This run uses the IHP SG13G2 PDK with a modified .lib file. The gates' delay, capacitance and power values were changed, so the results differ from those of the original IHP SG13G2. The other PDK files (.lef, .gds, wire RC) are unchanged.

## config.mk

```make
export PLATFORM = ihp-sg13g2
export DESIGN_NAME = addn_serial
export DESIGN_NICKNAME = d
export VERILOG_FILES = /design/src/rtl/addn_serial_pkg.sv /design/src/rtl/addn_serial_slice.sv /design/src/rtl/addn_serial.sv
export SDC_FILE = /design/constraint.sdc
export NUM_CORES = 1
export LEC_CHECK = 0
export BUFFER_PORTS_ARGS = -buffer_cell sg13g2_buf_2
export CAP_MARGIN = 20
export CORE_MARGIN = 25
export CORE_UTILIZATION = 40
export DETAILED_ROUTE_END_ITERATION = 10
export LIB_FILES = /design/modified/sg13g2_stdcell_typ_1p20V_25C.lib
export PLACE_DENSITY = 0.64
export SLEW_MARGIN = 10
export SYNTH_ARGS = -nofsm -noshare
export SYNTH_HDL_FRONTEND = slang
export SYNTH_SLANG_ARGS = --single-unit
export TNS_END_PERCENT = 5
```

## constraint.sdc

```tcl
create_clock -name clk -period 1.9 [get_ports clk]
set_input_delay 0 -clock clk [delete_from_list [all_inputs] [get_ports clk]]
set_output_delay 0 -clock clk [all_outputs]
set_load 0.02 [all_outputs]
```

## src/rtl/addn_serial_pkg.sv

```systemverilog
// Shared definitions for the addn_serial multi-cycle adder: FSM state
// encodings, default operand/chunk widths and a small sizing helper.
// Guarded so that repeated inclusion in one compilation unit is harmless.
`ifndef ADDN_SERIAL_PKG_SV
`define ADDN_SERIAL_PKG_SV

package addn_serial_pkg;

    // Default operand/result width in bits.
    localparam int DEF_WIDTH = 32'd16;

    // Default number of bits added per cycle.
    localparam int DEF_CHUNK = 32'd4;

    // Controller states: waiting, adding one slice per cycle, result ready.
    typedef enum logic [1:0] {
        IDLE = 2'b00,
        BUSY = 2'b01,
        DONE = 2'b10
    } addn_state_e;

    // Number of slices needed to cover a word of the given width.
    function automatic int slice_count(input int width, input int chunk);
        return width / chunk;
    endfunction

    // Width of a slice index able to address every slice (at least 1 bit).
    function automatic int index_width(input int nslice);
        if (nslice > 32'd1) begin
            return $clog2(nslice);
        end else begin
            return 32'd1;
        end
    endfunction

endpackage

`endif

```

## src/rtl/addn_serial_slice.sv

```systemverilog
// Combinational ripple-carry building blocks for addn_serial:
//   full_adder_gate - one-bit full adder written as explicit gates
//   addn_slice      - CHUNK-bit ripple chain of full_adder_gate cells that
//                     also exposes the carry into its top bit, which the
//                     parent uses for two's-complement overflow detection.

module full_adder_gate (
    input  logic a,
    input  logic b,
    input  logic ci,
    output logic s,
    output logic co
);

    logic axb_s;
    logic ab_s;
    logic cx_s;

    assign axb_s = a ^ b;
    assign s     = axb_s ^ ci;
    assign ab_s  = a & b;
    assign cx_s  = axb_s & ci;
    assign co    = ab_s | cx_s;

endmodule

module addn_slice #(
    parameter int CHUNK = 4
) (
    input  logic [CHUNK-1:0] a,
    input  logic [CHUNK-1:0] b,
    input  logic             cin,
    output logic [CHUNK-1:0] sum,
    output logic             cout,
    output logic             cmsb
);

    // c_s[k] is the carry into bit k; c_s[CHUNK] leaves the slice.
    logic [CHUNK:0] c_s;

    assign c_s[0] = cin;

    for (genvar k = 0; k < CHUNK; k++) begin : g_bit
        full_adder_gate u_fa (
            .a  (a[k]),
            .b  (b[k]),
            .ci (c_s[k]),
            .s  (sum[k]),
            .co (c_s[k+1])
        );
    end

    assign cout = c_s[CHUNK];
    assign cmsb = c_s[CHUNK-1];

endmodule

```

## src/rtl/addn_serial.sv

```systemverilog
// addn_serial: WIDTH-bit adder that processes CHUNK bits per clock, LSB
// slice first, through a single shared addn_slice. A start in IDLE or DONE
// captures the operands; NSLICE busy cycles later out/cout/ovf are loaded
// together and done pulses for one cycle. Results only change on completion.
// Optional feature macro: ADDN_SUB_EN adds a 'sub' port selecting a - b.

module addn_serial
    import addn_serial_pkg::*;
#(
    parameter int WIDTH = DEF_WIDTH,
    parameter int CHUNK = DEF_CHUNK
) (
    input  logic             clk,
    input  logic             reset,
    input  logic             start,
    input  logic [WIDTH-1:0] a,
    input  logic [WIDTH-1:0] b,
    input  logic             cin,
`ifdef ADDN_SUB_EN
    input  logic             sub,
`endif
    output logic             busy,
    output logic             done,
    output logic [WIDTH-1:0] out,
    output logic             cout,
    output logic             ovf
);

    localparam int NSLICE = slice_count(WIDTH, CHUNK);
    localparam int IDX_W  = index_width(NSLICE);

    // Controller state.
    addn_state_e state_r;
    addn_state_e state_s;
    logic        accept_s;
    logic        last_s;

    // Captured operands, shifted right one slice per busy cycle so the
    // slice being added is always at the bottom.
    logic [WIDTH-1:0] a_r;
    logic [WIDTH-1:0] b_r;
    logic             cin_r;
    logic             carry_r;
    logic [IDX_W-1:0] idx_r;

    // Partial sum, filled from the top as slices complete.
    logic [WIDTH-1:0] acc_r;
    logic [WIDTH-1:0] acc_s;

    // Operand B and carry-in after optional subtract conditioning.
    logic [WIDTH-1:0] b_eff_s;
    logic             cin_eff_s;

    // Shared slice adder connections.
    logic [CHUNK-1:0] sum_s;
    logic             slice_cin_s;
    logic             slice_cout_s;
    logic             slice_cmsb_s;

`ifdef ADDN_SUB_EN
    // Subtract computes a + ~b + 1, so the external carry-in is ignored.
    always_comb begin
        if (sub) begin
            b_eff_s   = ~b;
            cin_eff_s = 1'b1;
        end else begin
            b_eff_s   = b;
            cin_eff_s = cin;
        end
    end
`else
    assign b_eff_s   = b;
    assign cin_eff_s = cin;
`endif

    // The first slice adds the captured carry-in, later slices chain the
    // carry produced by the previous slice.
    assign slice_cin_s = (idx_r == IDX_W'(0)) ? cin_r : carry_r;

    addn_slice #(
        .CHUNK (CHUNK)
    ) u_slice (
        .a    (a_r[CHUNK-1:0]),
        .b    (b_r[CHUNK-1:0]),
        .cin  (slice_cin_s),
        .sum  (sum_s),
        .cout (slice_cout_s),
        .cmsb (slice_cmsb_s)
    );

    // After NSLICE shifts the first slice has reached bit 0.
    if (NSLICE > 1) begin : g_acc_multi
        assign acc_s = {sum_s, acc_r[WIDTH-1:CHUNK]};
    end else begin : g_acc_single
        assign acc_s = sum_s;
    end

    // Next-state logic: accept work from IDLE or DONE, leave BUSY after the
    // final slice; start during BUSY has no effect.
    always_comb begin
        state_s  = state_r;
        accept_s = 1'b0;
        last_s   = (idx_r == IDX_W'(NSLICE - 1));
        case (state_r)
            IDLE: begin
                if (start) begin
                    state_s  = BUSY;
                    accept_s = 1'b1;
                end else begin
                    state_s  = IDLE;
                end
            end
            BUSY: begin
                if (last_s) begin
                    state_s = DONE;
                end else begin
                    state_s = BUSY;
                end
            end
            DONE: begin
                if (start) begin
                    state_s  = BUSY;
                    accept_s = 1'b1;
                end else begin
                    state_s  = IDLE;
                end
            end
            default: begin
                state_s = IDLE;
            end
        endcase
    end

    // State register with registered busy/done flags derived from the next state.
    always_ff @(posedge clk) begin
        if (reset) begin
            state_r <= IDLE;
            busy    <= 1'b0;
            done    <= 1'b0;
        end else begin
            state_r <= state_s;
            busy    <= (state_s == BUSY);
            done    <= (state_s == DONE);
        end
    end

    // Datapath: capture operands, add one slice per busy cycle, publish the
    // complete result only on the edge that finishes the last slice.
    always_ff @(posedge clk) begin
        if (reset) begin
            a_r     <= {WIDTH{1'b0}};
            b_r     <= {WIDTH{1'b0}};
            cin_r   <= 1'b0;
            carry_r <= 1'b0;
            idx_r   <= {IDX_W{1'b0}};
            acc_r   <= {WIDTH{1'b0}};
            out     <= {WIDTH{1'b0}};
            cout    <= 1'b0;
            ovf     <= 1'b0;
        end else if (accept_s) begin
            a_r     <= a;
            b_r     <= b_eff_s;
            cin_r   <= cin_eff_s;
            carry_r <= 1'b0;
            idx_r   <= {IDX_W{1'b0}};
        end else if (state_r == BUSY) begin
            a_r     <= a_r >> CHUNK;
            b_r     <= b_r >> CHUNK;
            acc_r   <= acc_s;
            carry_r <= slice_cout_s;
            idx_r   <= idx_r + IDX_W'(1);
            if (last_s) begin
                out  <= acc_s;
                cout <= slice_cout_s;
                ovf  <= slice_cout_s ^ slice_cmsb_s;
            end
        end
    end

endmodule

```

## ihp-sg13g2_excerpts/config.mk

```make
# Excerpt of ihp-sg13g2/config.mk
# The design's config.mk overrides what is set with ?=.
export DONT_USE_CELLS += \
sg13g2_lgcp_1 \
sg13g2_sighold \
sg13g2_slgcp_1 \
sg13g2_dfrbp_2
export CORE_MARGIN ?= 17.5
export PLACE_DENSITY ?= 0.65
export MIN_ROUTING_LAYER    ?= Metal2
export MAX_ROUTING_LAYER    ?= Metal5
```

## ihp-sg13g2_excerpts/tech.lef

```lef
# Excerpt of ihp-sg13g2/lef/sg13g2_tech.lef
LAYER Metal1
  TYPE ROUTING ;
  DIRECTION HORIZONTAL ;
  PITCH 0.42 ;
  WIDTH 0.16 ;
END Metal1
LAYER Metal2
  TYPE ROUTING ;
  DIRECTION VERTICAL ;
  PITCH 0.48 ;
  WIDTH 0.20 ;
END Metal2
LAYER Metal3
  TYPE ROUTING ;
  DIRECTION HORIZONTAL ;
  PITCH 0.42 ;
  WIDTH 0.20 ;
END Metal3
LAYER Metal4
  TYPE ROUTING ;
  DIRECTION VERTICAL ;
  PITCH 0.48 ;
  WIDTH 0.20 ;
END Metal4
LAYER Metal5
  TYPE ROUTING ;
  DIRECTION HORIZONTAL ;
  PITCH 0.42 ;
  WIDTH 0.20 ;
END Metal5
# Excerpt of ihp-sg13g2/lef/sg13g2_stdcell.lef
SITE CoreSite
  CLASS CORE ;
  SIZE 0.48 BY 3.78 ;
END CoreSite
```

## ihp-sg13g2_excerpts/setRC.tcl

```tcl
# Excerpt of ihp-sg13g2/setRC.tcl
# kohm/um and pF/um, for estimates until the routed wires are extracted.
set_layer_rc -layer Metal2 -resistance 2.53519E-03 -capacitance 1.69121E-04
set_layer_rc -layer Metal3 -resistance 1.54329E-03 -capacitance 1.82832E-04
set_layer_rc -layer Metal4 -resistance 6.31424E-04 -capacitance 1.66454E-04
set_layer_rc -layer Metal5 -resistance 6.84051E-04 -capacitance 8.57431E-05
set_wire_rc -signal -resistance 2.07259E-03 -capacitance 1.73072E-04
set_wire_rc -clock -resistance 2.48603E-03 -capacitance 1.44812E-04
```

## ihp-sg13g2_excerpts/modified/cells.lib

```liberty
/* modified .lib (not the original values) */
/* Excerpt of the modified library that the flow read. Cells: for some kinds of gate, the type with
   the most instances after synthesis of the first run. It also covers part of the worst setup path
   after synthesis of the first run. Some of that path's arcs have their delay table, with only the
   index points near the path's slews and loads. Of an arc's conditions, only those that set its
   delay on the path are kept. Further tables are examples, with their first few index points only.
   Everything else is left out. */
/* /design/modified/sg13g2_stdcell_typ_1p20V_25C.lib (modified) */
library (sg13g2_stdcell_typ_1p20V_25C) {
  delay_model : table_lookup;
  capacitive_load_unit (1,pf);
  leakage_power_unit : "1pW";
  time_unit : "1ns";
  voltage_unit : "1V";
  nom_voltage : 1.2;
  power_lut_template (POWER_7x7ds1) {
    variable_1 : input_transition_time;
    variable_2 : total_output_net_capacitance;
  }
  lu_table_template (TIMING_DELAY_7x7ds1) {
    variable_1 : input_net_transition;
    variable_2 : total_output_net_capacitance;
  }
  power_lut_template (passive_POWER_7x1ds1) {
    variable_1 : input_transition_time;
  }
  cell (sg13g2_a21oi_1) {
    area : 9.072;
    cell_leakage_power : 107.608;
    pin (Y) {
      direction : "output";
      function : "!((A1*A2)+B1)";
      max_capacitance : 0.3;
      internal_power () {
        related_pin : "B1";
        rise_power (POWER_7x7ds1) {
          index_1 ("0.0186, 0.0966, 0.174");
          index_2 ("0.001, 0.0234");
          values ( \
            "0.00108034, 0.00129589", \
            "0.00105171, 0.001176", \
            "0.00112589, 0.00113913" \
          );
        }
      }
    }
    pin (A1) {
      direction : "input";
      capacitance : 0.00343587;
    }
    pin (A2) {
      direction : "input";
      capacitance : 0.00347642;
    }
    pin (B1) {
      direction : "input";
      capacitance : 0.00328125;
    }
  }
  cell (sg13g2_a221oi_1) {
    area : 14.5152;
    pin (Y) {
      direction : "output";
      function : "!((A1*A2)+(B1*B2)+C1)";
      max_capacitance : 0.3;
      timing () {
        related_pin : "A1";
        timing_sense : negative_unate;
        timing_type : combinational;
        when : "(A2 * B1 * !B2 * !C1)";
        cell_rise (TIMING_DELAY_7x7ds1) {
          index_1 ("0.0966, 0.174");
          index_2 ("0.001, 0.0234, 0.039");
          values ( \
            "0.221625, 0.553992, 0.780169", \
            "0.25389, 0.591635, 0.818293" \
          );
        }
      }
      timing () {
        related_pin : "B1";
        timing_sense : negative_unate;
        timing_type : combinational;
        when : "(A1 * !A2 * B2 * !C1)";
        cell_fall (TIMING_DELAY_7x7ds1) {
          index_1 ("0.0186, 0.0966, 0.174");
          index_2 ("0.001, 0.0234");
          values ( \
            "0.0749459, 0.230491", \
            "0.126666, 0.299902", \
            "0.159588, 0.361161" \
          );
        }
      }
    }
    pin (A1) {
      direction : "input";
      capacitance : 0.00338187;
    }
    pin (A2) {
      direction : "input";
      capacitance : 0.00342282;
    }
    pin (B1) {
      direction : "input";
      capacitance : 0.00333396;
    }
    pin (B2) {
      direction : "input";
      capacitance : 0.00344347;
    }
    pin (C1) {
      direction : "input";
      capacitance : 0.00325573;
    }
  }
  cell (sg13g2_and3_1) {
    area : 12.7008;
    cell_leakage_power : 112.93;
    pin (X) {
      direction : "output";
      function : "(A*B*C)";
      max_capacitance : 0.3;
      timing () {
        related_pin : "A";
        timing_sense : positive_unate;
        timing_type : combinational;
        cell_rise (TIMING_DELAY_7x7ds1) {
          index_1 ("0.0186, 0.0966, 0.174");
          index_2 ("0.001, 0.0234, 0.039");
          values ( \
            "0.160023, 0.294604, 0.372858", \
            "0.216626, 0.352116, 0.430883", \
            "0.257831, 0.396054, 0.474859" \
          );
        }
      }
    }
    pin (A) {
      direction : "input";
      capacitance : 0.00352465;
    }
    pin (B) {
      direction : "input";
      capacitance : 0.00349503;
    }
    pin (C) {
      direction : "input";
      capacitance : 0.00350625;
    }
  }
  cell (sg13g2_buf_1) {
    area : 7.2576;
    cell_leakage_power : 105.904;
    pin (X) {
      direction : "output";
      function : "A";
      max_capacitance : 0.3;
      timing () {
        related_pin : "A";
        timing_sense : positive_unate;
        timing_type : combinational;
        cell_rise (TIMING_DELAY_7x7ds1) {
          index_1 ("0.0186, 0.0966, 0.174");
          index_2 ("0.001, 0.0234, 0.039");
          values ( \
            "0.0765394, 0.177585, 0.244692", \
            "0.12778, 0.229811, 0.297027", \
            "0.159834, 0.263, 0.330088" \
          );
        }
      }
    }
    pin (A) {
      direction : "input";
      capacitance : 0.0024671;
    }
  }
  cell (sg13g2_dfrbpq_1) {
    area : 48.9888;
    cell_leakage_power : 587.093;
    pin (Q) {
      direction : "output";
      function : "IQ";
      max_capacitance : 0.3;
      timing () {
        related_pin : "CLK";
        timing_sense : non_unate;
        timing_type : rising_edge;
        cell_rise (TIMING_DELAY_7x7ds1) {
          index_1 ("0.0186, 0.0966");
          index_2 ("0.001, 0.0234");
          values ( \
            "0.196953, 0.279161", \
            "0.244293, 0.327225" \
          );
        }
      }
    }
    pin (CLK) {
      direction : "input";
      capacitance : 0.00362828;
      internal_power () {
        rise_power (passive_POWER_7x1ds1) {
          index_1 ("0.0186, 0.0966, 0.174");
          values ( \
            "0.00850604, 0.00820859, 0.00822891" \
          );
        }
      }
    }
    pin (D) {
      direction : "input";
      capacitance : 0.0018597;
    }
    pin (RESET_B) {
      direction : "input";
      capacitance : 0.00666352;
    }
    ff (IQ,IQN) {
      clear : "RESET_B'";
      clocked_on : "CLK";
      next_state : "D";
    }
  }
  cell (sg13g2_inv_1) {
    area : 5.4432;
    cell_leakage_power : 45.9923;
    pin (Y) {
      direction : "output";
      function : "!(A)";
      max_capacitance : 0.3;
      timing () {
        related_pin : "A";
        timing_sense : negative_unate;
        timing_type : combinational;
        cell_rise (TIMING_DELAY_7x7ds1) {
          index_1 ("0.0186, 0.0966, 0.174");
          index_2 ("0.001, 0.0234");
          values ( \
            "0.0351656, 0.145174", \
            "0.0681151, 0.217818", \
            "0.0845754, 0.275361" \
          );
        }
      }
    }
    pin (A) {
      direction : "input";
      capacitance : 0.00398576;
    }
  }
  cell (sg13g2_mux2_1) {
    area : 18.144;
    pin (X) {
      direction : "output";
      function : "(!S*A0)+(S*A1)";
      max_capacitance : 0.3;
      timing () {
        related_pin : "S";
        timing_sense : negative_unate;
        timing_type : combinational;
        when : "(A0 * !A1)";
        cell_fall (TIMING_DELAY_7x7ds1) {
          index_1 ("0.174, 0.3294, 0.6408, 1.263");
          index_2 ("0.001, 0.0234");
          values ( \
            "0.338216, 0.453518", \
            "0.391619, 0.507085", \
            "0.46973, 0.585238", \
            "0.577916, 0.694682" \
          );
        }
      }
    }
    pin (A0) {
      direction : "input";
      capacitance : 0.00278055;
    }
    pin (A1) {
      direction : "input";
      capacitance : 0.00288461;
    }
    pin (S) {
      direction : "input";
      capacitance : 0.00505031;
    }
  }
  cell (sg13g2_mux2_2) {
    area : 19.9584;
    cell_leakage_power : 296.92;
    pin (X) {
      direction : "output";
      function : "(!S*A0)+(S*A1)";
      max_capacitance : 0.6;
      timing () {
        related_pin : "S";
        timing_sense : negative_unate;
        timing_type : combinational;
        when : "(A0 * !A1)";
        cell_rise (TIMING_DELAY_7x7ds1) {
          index_1 ("0.0186, 0.0966");
          index_2 ("0.001, 0.0468");
          values ( \
            "0.223291, 0.35925", \
            "0.28181, 0.417877" \
          );
        }
      }
    }
    pin (A0) {
      direction : "input";
      capacitance : 0.00277208;
    }
    pin (A1) {
      direction : "input";
      capacitance : 0.00287527;
    }
    pin (S) {
      direction : "input";
      capacitance : 0.00504218;
    }
  }
  cell (sg13g2_nand2_1) {
    area : 7.2576;
    cell_leakage_power : 69.8712;
    pin (Y) {
      direction : "output";
      function : "!(A*B)";
      max_capacitance : 0.3;
      timing () {
        related_pin : "A";
        timing_sense : negative_unate;
        timing_type : combinational;
        cell_rise (TIMING_DELAY_7x7ds1) {
          index_1 ("0.0186, 0.0966, 0.174");
          index_2 ("0.001, 0.0234, 0.039");
          values ( \
            "0.0433914, 0.165903, 0.248483", \
            "0.0834777, 0.24737, 0.332896", \
            "0.103482, 0.311918, 0.407659" \
          );
        }
      }
      internal_power () {
        related_pin : "B";
        rise_power (POWER_7x7ds1) {
          index_1 ("0.0186, 0.0966, 0.174");
          index_2 ("0.001, 0.0234");
          values ( \
            "0.00113171, 0.00121731", \
            "0.0010432, 0.00113833", \
            "0.0011107, 0.00110255" \
          );
        }
      }
    }
    pin (A) {
      direction : "input";
      capacitance : 0.00271277;
    }
    pin (B) {
      direction : "input";
      capacitance : 0.00279943;
    }
  }
  cell (sg13g2_nor2_1) {
    area : 7.2576;
    cell_leakage_power : 107.801;
    pin (Y) {
      direction : "output";
      function : "!(A+B)";
      max_capacitance : 0.3;
    }
    pin (A) {
      direction : "input";
      capacitance : 0.00410492;
    }
    pin (B) {
      direction : "input";
      capacitance : 0.00394073;
    }
  }
  cell (sg13g2_nor2_2) {
    area : 10.8864;
    pin (Y) {
      direction : "output";
      function : "!(A+B)";
      max_capacitance : 0.3;
      timing () {
        related_pin : "A";
        timing_sense : negative_unate;
        timing_type : combinational;
        cell_fall (TIMING_DELAY_7x7ds1) {
          index_1 ("0.0966, 0.174");
          index_2 ("0.001, 0.0234");
          values ( \
            "0.0596457, 0.112199", \
            "0.0769685, 0.146141" \
          );
        }
      }
    }
    pin (A) {
      direction : "input";
      capacitance : 0.00783448;
    }
    pin (B) {
      direction : "input";
      capacitance : 0.00756583;
    }
  }
  cell (sg13g2_o21ai_1) {
    area : 9.072;
    cell_leakage_power : 83.5824;
    pin (Y) {
      direction : "output";
      function : "!((A1+A2)*B1)";
      max_capacitance : 0.3;
      timing () {
        related_pin : "B1";
        timing_sense : negative_unate;
        timing_type : combinational;
        when : "(!A1 * A2)";
        cell_rise (TIMING_DELAY_7x7ds1) {
          index_1 ("0.0186, 0.0966");
          index_2 ("0.001, 0.0234");
          values ( \
            "0.0448213, 0.177606", \
            "0.0854863, 0.251808" \
          );
        }
      }
    }
    pin (A1) {
      direction : "input";
      capacitance : 0.00472017;
    }
    pin (A2) {
      direction : "input";
      capacitance : 0.00467684;
    }
    pin (B1) {
      direction : "input";
      capacitance : 0.00449348;
    }
  }
  cell (sg13g2_or2_1) {
    area : 9.072;
    cell_leakage_power : 78.1286;
    pin (X) {
      direction : "output";
      function : "(A+B)";
      max_capacitance : 0.3;
      timing () {
        related_pin : "A";
        timing_sense : positive_unate;
        timing_type : combinational;
        cell_rise (TIMING_DELAY_7x7ds1) {
          index_1 ("0.0186, 0.0966");
          index_2 ("0.001, 0.0234, 0.039");
          values ( \
            "0.074404, 0.16149, 0.218822", \
            "0.12346, 0.211237, 0.268638" \
          );
        }
      }
    }
    pin (A) {
      direction : "input";
      capacitance : 0.00323406;
    }
    pin (B) {
      direction : "input";
      capacitance : 0.00300923;
    }
  }
  cell (sg13g2_tiehi) {
    area : 7.2576;
    cell_leakage_power : 67.9373;
    pin (L_HI) {
      direction : "output";
      function : "1";
    }
  }
  cell (sg13g2_xnor2_1) {
    area : 14.5152;
    cell_leakage_power : 212.296;
    pin (Y) {
      direction : "output";
      function : "!(A^B)";
      max_capacitance : 0.3;
      timing () {
        related_pin : "A";
        timing_sense : non_unate;
        timing_type : combinational;
        cell_rise (TIMING_DELAY_7x7ds1) {
          index_1 ("0.0186, 0.0966");
          index_2 ("0.001, 0.0234");
          values ( \
            "0.0652753, 0.223698", \
            "0.0983254, 0.2623" \
          );
        }
      }
    }
    pin (A) {
      direction : "input";
      capacitance : 0.00680237;
    }
    pin (B) {
      direction : "input";
      capacitance : 0.00615686;
    }
  }
}
```

# results with the modified .lib
Word-level counts from Yosys, hierarchy flattened. Index checks and enable logic that the tools add are counted.

Flip-flop bits (word level): 74. Input bits: 36. Output and inout bits: 20.

Add/sub/neg operators: 1. Equal/unequal tests: 5. Multiplexer cells: 10. Bitwise logic cells: 22. Reductions and logical operators: 7.

Operators with widths (count): 16-bit two-way mux (4); 1-bit bitwise XOR (9); 1-bit bitwise AND (8); 2-bit equality test (second input constant) (3); 2-bit by 1-bit equality test with 1-bit output (second input constant) (2); 2-bit logical NOT (2); 1-bit two-way mux (4); 1-bit bitwise OR (4); 2-bit case mux with 2 select lines (1); 2-bit OR reduction (2); 3-bit AND reduction (1); 2-bit by 1-bit adder with 2-bit output (second input constant) (1); 2-bit two-way mux (1); 2-bit AND reduction (1); 2-bit nonzero test (1); 1-bit inverter (1).

Longest topological paths before layout. Gate-level depths: netlist of the first run.

Depth in word-level cells: 11. Depth in mapped cells: 7. Mapped depth without buffers: 6.

Hierarchy. A second synthesis of the first run with hierarchy kept.

Cell total of the unflattened synthesis: 357. Area total of the unflattened synthesis: 6248.6 um^2.

By module, submodules not included: addn_serial (instances 1, cells each 337, area an instance 6038.1 um^2, sequential area each 3331.2 um^2); full_adder_gate (instances 4, cells each 5, area an instance 52.6 um^2, sequential area each 0.0 um^2).

Worst setup path after synthesis of the first run. No wires, ideal clock.

Kind: register to register. From: reg idx_r[0]. To: reg out[15]. Library setup time: 0.188 ns. Arrival: 1.860 ns. Path slack: -0.148 ns. Cell stages (with the launch flop): 7. Path buffers: 0. Clock period less this slack: 2.048 ns. Cell sequence: dfrbpq_1 -> nor2_2 -> mux2_2 -> a221oi_1 -> a221oi_1 -> mux2_1 -> o21ai_1.

Word-level cells in the longest chain between the ends: 9. Elaborated cells between the ends (all ways): 11. Classes of those cells: eq/ne (1); mux (1); bitwise (7); reduce/logical (2).

RTL lines: start: declaration (line addn_serial.sv:44) `logic [IDX_W-1:0] idx_r;`; start signal: assignment (line addn_serial.sv:155) `idx_r <= {IDX_W{1'b0}};`; start signal: assignment (line addn_serial.sv:165) `idx_r <= {IDX_W{1'b0}};`; start signal: assignment (line addn_serial.sv:171) `idx_r <= idx_r + IDX_W'(1);`; 2-bit logical NOT (line addn_serial.sv:78) `assign slice_cin_s = (idx_r == IDX_W'(0)) ? cin_r : carry_r;`; 1-bit two-way mux (line addn_serial.sv:78); 1-bit bitwise AND (line addn_serial_slice.sv:22) `assign cx_s = axb_s & ci;`; 1-bit bitwise OR (line addn_serial_slice.sv:23) `assign co = ab_s | cx_s;`; 1-bit bitwise AND (line addn_serial_slice.sv:22); 1-bit bitwise OR (line addn_serial_slice.sv:23); 1-bit bitwise AND (line addn_serial_slice.sv:22); 1-bit bitwise OR (line addn_serial_slice.sv:23); 1-bit bitwise XOR (line addn_serial_slice.sv:20) `assign s = axb_s ^ ci;`; end signal: assignment (line addn_serial.sv:157) `out <= {WIDTH{1'b0}};`; end signal: assignment (line addn_serial.sv:173) `out <= acc_s;`; end: declaration (line addn_serial.sv:24) `output logic [WIDTH-1:0] out,`.

Several ways; a longest one is shown, not always the timed one. A chain may end at the register's enable or synchronous reset.

Final worst setup path of the first run.
From: reg idx_r[1]. To: reg cout.

Word-level cells in the longest chain between the ends: 10. Elaborated cells between the ends (all ways): 12. Classes of those cells: eq/ne (1); mux (1); bitwise (8); reduce/logical (2).

RTL lines: 2-bit logical NOT (line addn_serial.sv:78); 1-bit two-way mux (line addn_serial.sv:78); 1-bit bitwise AND (line addn_serial_slice.sv:22); 1-bit bitwise OR (line addn_serial_slice.sv:23); 1-bit bitwise AND (line addn_serial_slice.sv:22); 1-bit bitwise OR (line addn_serial_slice.sv:23); 1-bit bitwise AND (line addn_serial_slice.sv:22); 1-bit bitwise OR (line addn_serial_slice.sv:23); 1-bit bitwise AND (line addn_serial_slice.sv:22); 1-bit bitwise OR (line addn_serial_slice.sv:23); end signal: assignment (line addn_serial.sv:174) `cout <= slice_cout_s;`; end: declaration (line addn_serial.sv:25) `output logic cout,`.

Several ways; a longest one is shown, not always the timed one.

The excerpt's cells in the synthesized netlist of the first run.
Instances and area: nand2_1 (count 97, area 704.0 um^2); dfrbpq_1 (count 68, area 3331.2 um^2); a21oi_1 (count 64, area 580.6 um^2); nor2_1 (count 31, area 225.0 um^2); buf_1 (count 26, area 188.7 um^2); o21ai_1 (count 11, area 99.8 um^2); xnor2_1 (count 6, area 87.1 um^2); inv_1 (count 4, area 21.8 um^2); a221oi_1 (count 3, area 43.5 um^2); and3_1 (count 2, area 25.4 um^2); or2_1 (count 2, area 18.1 um^2); mux2_2 (count 1, area 20.0 um^2); mux2_1 (count 1, area 18.1 um^2); nor2_2 (count 1, area 10.9 um^2); tiehi (count 1, area 7.3 um^2); types not in the excerpt (12) (count 46, area 471.3 um^2); total (count 364, area 5852.8 um^2).

Slew, load and delay along the worst setup path after synthesis of the first run. No wires, ideal clock.

Kind: register to register. Launch clock arrival: 0.0000 ns.

Arcs: dfrbpq_1 (arc CLK to Q, transitions rise to rise, input transition 0.0000 ns, output load 0.0201 pF, cell delay 0.2557 ns, output arrival 0.2557 ns); nor2_2 (arc A to Y, transitions rise to fall, input transition 0.1141 ns, output load 0.0050 pF, cell delay 0.0736 ns, output arrival 0.3293 ns); mux2_2 (arc S to X, transitions fall to rise, input transition 0.0450 ns, output load 0.0166 pF, cell delay 0.2894 ns, output arrival 0.6187 ns); a221oi_1 (arc B1 to Y, transitions rise to fall, input transition 0.0962 ns, output load 0.0063 pF, cell delay 0.1677 ns, output arrival 0.7864 ns); a221oi_1 (arc A1 to Y, transitions fall to rise, input transition 0.1655 ns, output load 0.0200 pF, cell delay 0.5368 ns, output arrival 1.3231 ns); mux2_1 (arc S to X, transitions rise to fall, input transition 0.5193 ns, output load 0.0044 pF, cell delay 0.4566 ns, output arrival 1.7798 ns); o21ai_1 (arc B1 to Y, transitions fall to rise, input transition 0.0753 ns, output load 0.0018 pF, cell delay 0.0803 ns, output arrival 1.8601 ns).

Arrival: 1.8601 ns. Data required time: 1.7117 ns. Path slack: -0.1484 ns.

# results with the modified .lib
==> impl_metrics.env, run 1 <==
export IMPL_grt_metal2_usage_pct=14.6
export IMPL_rows=31
export IMPL_gr_max_usage_layer="Metal2"
export IMPL_syn_area_sq_mm=0.00585
export IMPL_area_growth_pct=39.0
export IMPL_cp_slowest_cell="a221oi_1"
export IMPL_drv_slew=0
export IMPL_final_cell_mix="nand2_1 (96), tiehi (68), buf_2 (67)"
export IMPL_finalHoldViolations=0
export IMPL_clk_pin_slew_ns=0.06
export IMPL_pwr_density_cell_mw_per_mm2=330
export IMPL_cts_buffer_depth=2
export IMPL_maxCapViolations=0
export IMPL_finClkSkew_ns=0.00305
export IMPL_status="complete, but fails checks"
export IMPL_drc=0
export IMPL_cp_arrival_ns=2.48
export IMPL_max_slew_margin_rel_pct=78.5
export IMPL_cp_max_fo=4
export IMPL_synthSimpleGateAreaFrac_pct=21.5
export IMPL_core_region_area_sq_mm=0.0141
export IMPL_drt_iter0_drc=123
export IMPL_cts_tree="built"
export IMPL_vias_per_cell=5.09
export IMPL_post_drt_wl_per_cell_microns=20.3
export IMPL_fmax_mhz=481
export IMPL_final_common_cell="nand2_1"
export IMPL_drive_gt1_share_pct=17.2
export IMPL_cts_root_buf="buf_4"
export IMPL_yosys_mux_area_fraction_pct=0.651
export IMPL_grt_max_degree=17
export IMPL_start_util_pct=41.5
export IMPL_die_x_microns=171
export IMPL_ant_nets=0
export IMPL_worst_pin_slew_ns=0.540
export IMPL_path_cells="nor2_2 > mux2_2 > a221oi_1 > a221oi_1 > buf_2 > o21ai_1 > a21oi_1"
export IMPL_finalWirelength_microns=11700
export IMPL_cp_common_cell="a221oi_1"
export IMPL_path_class="reg -> reg"
export IMPL_portBuffers=55
export IMPL_ys_seq_elements=68
export IMPL_cp_top_family="compound AO/OA/AOI/OAI gates"
export IMPL_antenna_cells=0
export IMPL_cts_buffers=17
export IMPL_start_kind="register"
export IMPL_yosysUniqueCellTypes=27
export IMPL_seq_area_frac_synth_pct=56.9
export IMPL_h_tree_depth=4
export IMPL_grt_antenna_before_repair=0
export IMPL_post_dp_hpwl_microns=8940
export IMPL_synthCells=364
export IMPL_dieHeight_microns=171
export IMPL_rsz0062_at_grt="yes"
export IMPL_gr_usage_metal3_pct=8.79
export IMPL_vias=2922
export IMPL_fanout_violations=1
export IMPL_first_pass_iters=4
export IMPL_fillers=802
export IMPL_power_mw=2.69
export IMPL_setup_ws_ns=-0.181
export IMPL_violations="fanout limit, setup timing"
export IMPL_gp_congestion=0.499
export IMPL_nNetsFinal=600
export IMPL_overflow=0
export IMPL_fin_hold_ws_ns=0.147
export IMPL_syn_avg_cell_area_sq_um=16.1
export IMPL_synth_comb_area_leader="simple AND/OR/NAND/NOR gates"
export IMPL_final_util_pct=57.6
export IMPL_final_setup_viol_count=5
export IMPL_synth_compound_area_share_pct=15.2
export IMPL_taps=0
export IMPL_max_stage_delay_ns=0.59
export IMPL_peakVddDrop_uv=7180
export IMPL_die_area_sq_mm=0.0292
export IMPL_grt_pass1_wl_microns=19000
export IMPL_hp_class="in -> reg"
export IMPL_ios=56
export IMPL_ys_warn_count=1
export IMPL_postCtsSetupBuffers=0
export IMPL_leakagePower_nw=469
export IMPL_synthXorXnorAreaFrac_pct=1.98
export IMPL_cp_required_ns=2.30
export IMPL_crit_buf_inv=1
export IMPL_fin_crit_ns=2.08
export IMPL_cp_end_kind="register"
export IMPL_first_global_vias=3068
export IMPL_use_metal4_pct=0
export IMPL_fin_crit_sh_pct=110
export IMPL_grt_use_total_pct=5.68
export IMPL_clk_latency_ns=0.57
export IMPL_cts_sinks=68
metrics by stage:
stage | area, sq um | TNS, ns | worst slack [ns] | std cells
3_5_place_dp | 7070 | -0.622 | -0.148 | 511
2_1_floorplan | 6340 | -0.227 | -0.122 | 431
5_1_grt | 8140 | -1.62 | -0.334 | 574
6_report | 8140 | -0.660 | -0.181 | 574
4_1_cts | 8110 | -0.511 | -0.139 | 574
3_3_place_gp | 7070 | -0.275 | -0.0775 | 511
cell type report:
cell class,count,area [sq um],area share [%]
Inverter,4,21.8,0.268
Multi-Input combinational cell,265,2340,28.8
Timing Repair Buffer,140,1490,18.3
Tie cell,68,494,6.06
Clock buffer,17,392,4.82
Sequential cell,68,3340,41.0
Clock inverter,12,65.3,0.803
kinds of logic after synthesis:
group                     count (synthesis)
AOI/OAI and AO/OA                        93
xor gates and xnor gates                  8
buffers and inverters                    30
DFF                                      68
muxes                                     2
other                                     1
and+or+nand+nor                         162
worst paths after layout:
path	start	endpoint	slack (ns)	cells after the start
max	idx_r[1]$_SDFFE_PP0P_	cout$_SDFFE_PP0P_	-0.18	7
max reg2reg	idx_r[1]$_SDFFE_PP0P_	cout$_SDFFE_PP0P_	-0.18	7
min	start	a_r[8]$_SDFFE_PP0P_	0.15	5
min reg2reg	b_r[10]$_SDFFE_PP0P_	b_r[6]$_SDFFE_PP0P_	0.43	2
registers in the layout (all words and copies together), names as in the netlist:
signal	flops
b_r	16
done	1
cin_r	1
carry_r	1
acc_r	12
idx_r	2
out	16
cout	1
busy	1
a_r	16
ovf	1
report_power, final:
group / total [mW] / switching (mW) / internal [mW]
clock: 0.885 / 0.472 / 0.413
sequential: 1.56 / 0.0277 / 1.53
combinational: 0.239 / 0.163 / 0.0760
total: 2.69 / 0.662 / 2.02
per-layer routing:
metal   share of wire [%]  wire [microns]
Metal2                 55            6420
Metal3                 44            5090
Metal4                1.3             154
Metal5                  0               0
tightest hold or removal path: stages:
cell and delay, ns:
buf_2 0.09, nor2b_1 0.14, buf_2 0.22, a21oi_1 0.17, nor2_1 0.05
synthesized netlist by cell type:
| cell type | instances | area share (%) |
|---|---|---|
| or3_1 | 1 | 0.22 |
| and2_1 | 2 | 0.31 |
| dfrbpq_1 | 68 | 57 |
| a21o_1 | 2 | 0.43 |
| and3_1 | 2 | 0.43 |
| or4_1 | 1 | 0.25 |
| nand3_1 | 4 | 0.62 |
| nor3_1 | 15 | 2.3 |
| nor2b_1 | 2 | 0.31 |
| mux2_1 | 1 | 0.31 |
| o21ai_1 | 11 | 1.7 |
| inv_1 | 4 | 0.37 |
| nand2b_1 | 2 | 0.31 |
| buf_1 | 26 | 3.2 |
| nor2_1 | 31 | 3.8 |
| a21oi_1 | 64 | 9.9 |
| a221oi_1 | 3 | 0.74 |
| nor2_2 | 1 | 0.19 |
| tiehi | 1 | 0.12 |
| xor2_1 | 2 | 0.50 |
| nand4_1 | 1 | 0.19 |
| mux2_2 | 1 | 0.34 |
| a22oi_1 | 13 | 2.4 |
| or2_1 | 2 | 0.31 |
| xnor2_1 | 6 | 1.5 |
| nand2_1 | 97 | 12 |
| nor4_1 | 1 | 0.19 |
timing repair:
item,4_1_cts,5_1_grt
pin swaps,4,4
hold endpoints to repair,42,0
endpoints found under the setup margin,7,35
gates resized for setup,5,8
hold buffers,34,0
(Power assumes the default switching activity.)
==> inputs of run 2 (changes only) <==
Settings changed: BUFFER_PORTS_ARGS -buffer_cell sg13g2_buf_2 to unset, DONT_BUFFER_PORTS set to 1, PLACE_DENSITY 0.64 to 0.6, SETUP_SLACK_MARGIN set to 0.15.
# results with the modified .lib
==> impl_metrics.env, run 2 (same netlist as run 1, synthesis figures left out) <==
export IMPL_status="complete, but fails checks"
export IMPL_violations="fanout limit, setup timing"
export IMPL_ant_nets=0
export IMPL_peakVddDrop_uv=6600
export IMPL_drive_gt1_share_pct=10.7
export IMPL_vias_per_cell=5.18
export IMPL_cts_buffer_depth=2
export IMPL_setup_ws_ns=-0.248
export IMPL_fin_cells=522
export IMPL_cp_end_kind="register"
export IMPL_cts_root_buf="buf_4"
export IMPL_path_cells="nor2_2 > mux2_2 > a221oi_1 > a221oi_1 > buf_2 > o21ai_1 > a21oi_1"
export IMPL_path_class="reg -> reg"
export IMPL_cts_buffers=17
export IMPL_fillers=782
export IMPL_metal4WireLength_microns=173
export IMPL_die_area_sq_mm=0.0292
export IMPL_cts_tree="built"
export IMPL_rows=31
export IMPL_vias=2702
export IMPL_die_x_microns=171
export IMPL_ios=56
export IMPL_first_global_vias=2736
export IMPL_cp_required_ns=2.30
export IMPL_final_common_cell="nand2_1"
export IMPL_final_cell_mix="nand2_1 (94), tiehi (68), a21oi_1 (63), dfrbpq_1 (63), dlygate4sd3_1 (35)"
export IMPL_drt_iter0_drc=112
export IMPL_start_util_pct=41.5
export IMPL_fin_crit_sh_pct=113
export IMPL_rsz0062_at_grt="yes"
export IMPL_taps=0
export IMPL_area_growth_pct=33.8
export IMPL_core_region_area_sq_mm=0.0141
export IMPL_leakagePower_nw=499
export IMPL_wl_metal2_microns=6580
export IMPL_clk_pin_slew_ns=0.06
export IMPL_clk_latency_ns=0.57
export IMPL_cp_common_cell="a221oi_1"
export IMPL_first_pass_iters=4
export IMPL_overflow=0
export IMPL_post_drt_wl_per_cell_microns=22.3
export IMPL_cp_arrival_ns=2.55
export IMPL_finalHoldViolations=0
export IMPL_placed_cell_area_sq_mm=0.00662
export IMPL_drv_slew=0
export IMPL_post_dp_hpwl_microns=8630
export IMPL_final_setup_viol_count=7
export IMPL_fin_crit_ns=2.15
export IMPL_maxCapViolations=0
export IMPL_cp_max_fo=4
export IMPL_dieHeight_microns=171
export IMPL_max_stage_delay_ns=0.43
export IMPL_gp_congestion=0.494
export IMPL_cp_slowest_cell="a221oi_1"
export IMPL_worst_pin_slew_ns=0.532
export IMPL_pwr_density_cell_mw_per_mm2=344
export IMPL_grt_antenna_before_repair=0
export IMPL_start_kind="register"
export IMPL_hp_class="in -> reg"
export IMPL_power_mw=2.69
export IMPL_finClkSkew_ns=0.0111
export IMPL_portBuffers=0
export IMPL_reg_top3="a_r (16), b_r (16), out (16)"
export IMPL_cts_sinks=68
export IMPL_fin_area_sq_mm=0.00783
export IMPL_antenna_cells=0
export IMPL_metal3_length_microns=4900
export IMPL_fanout_violations=2
export IMPL_grt_use_total_pct=5.63
export IMPL_drc=0
export IMPL_grt_max_degree=58
export IMPL_max_slew_margin_rel_pct=78.8
export IMPL_fmax_mhz=466
export IMPL_h_tree_depth=4
export IMPL_grt_pass1_wl_microns=18300
export IMPL_nNetsFinal=548
export IMPL_dp_cells=456
export IMPL_finalWirelength_microns=11700
## run 2: changes by cell type in the layout (fill, tap and decap cells not counted), moves of 2 or more
| cell | delta |
|---|---|
| buf_8 | +6 |
| dfrbpq_1 | -2 |
| nand2_1 | -2 |
| buf_4 | +2 |
| buf_2 | -57 |
| buf_1 | -5 |
| nand2_2 | +2 |
| dfrbpq_2 | +2 |
## run 2: where the power goes
group          total (mW)  internal (mW)  switching (mW)
Combinational       0.237         0.0758           0.161
Clock               0.891          0.413           0.478
Sequential           1.56           1.54          0.0275
## run 2: worst paths after layout
| check | start | end | slack (ns) | cells past startpoint |
|---|---|---|---|---|
| max | idx_r[1]$_SDFFE_PP0P_ | cout$_SDFFE_PP0P_ | -0.25 | 7 |
| min | start | b_r[15]$_SDFFE_PP0P_ | 0.09 | 4 |
| max reg2reg | idx_r[1]$_SDFFE_PP0P_ | cout$_SDFFE_PP0P_ | -0.25 | 7 |
| min reg2reg | b_r[11]$_SDFFE_PP0P_ | b_r[7]$_SDFFE_PP0P_ | 0.43 | 2 |
## run 2: what timing repair did
| action | 4_1_cts | 5_1_grt |
|---|---|---|
| resized for setup | 19 | 12 |
| setup buffers | 0 | 1 |
| endpoints found under the hold margin | 63 | 56 |
| pin swaps | 11 | 11 |
| setup endpoints to repair | 36 | 46 |
| hold buffers | 7 | 29 |
## run 2: critical path: cells and delay by family (launching register included)
family	cells	cell delay [ns]
AOI/OAI and AO/OA	4	1.05
muxes	1	0.33
DFF	1	0.26
buffers and inverters	1	0.26
and+or+nand+nor	1	0.07
## run 2: per-stage QoR
step	setup TNS, ns	worst slack (ns)	utilization, %	hold WS (ns)
floorplan	-0.227	-0.122	-	0.192
global placement	-0.413	-0.0948	46.9	0.116
detailed placement	-0.786	-0.163	46.9	0.118
CTS	-0.548	-0.157	51.3	-0.494
global route	-2.29	-0.346	55.5	0.0894
finish	-1.11	-0.248	55.5	0.0854
## run 2: per-layer routing
layer | up-vias | global-route usage (%) | share of wire [%]
Metal1 | 1527 | - | -
Metal2 | 1149 | 14.5 | 56
Metal3 | 26 | 8.68 | 42
Metal4 | 0 | 0 | 1.5
Metal5 | - | 0 | 0
## run 2: cell type report
| cell class | count | area, sq um | share of cell area, % |
|---|---|---|---|
| Clock buffer | 17 | 392 | 5.01 |
| Clock inverter | 12 | 65.3 | 0.834 |
| Inverter | 4 | 21.8 | 0.278 |
| Multi-Input combinational cell | 265 | 2350 | 30.0 |
| Sequential cell | 68 | 3340 | 42.7 |
| Tie cell | 68 | 494 | 6.30 |
| Timing Repair Buffer | 88 | 1160 | 14.9 |
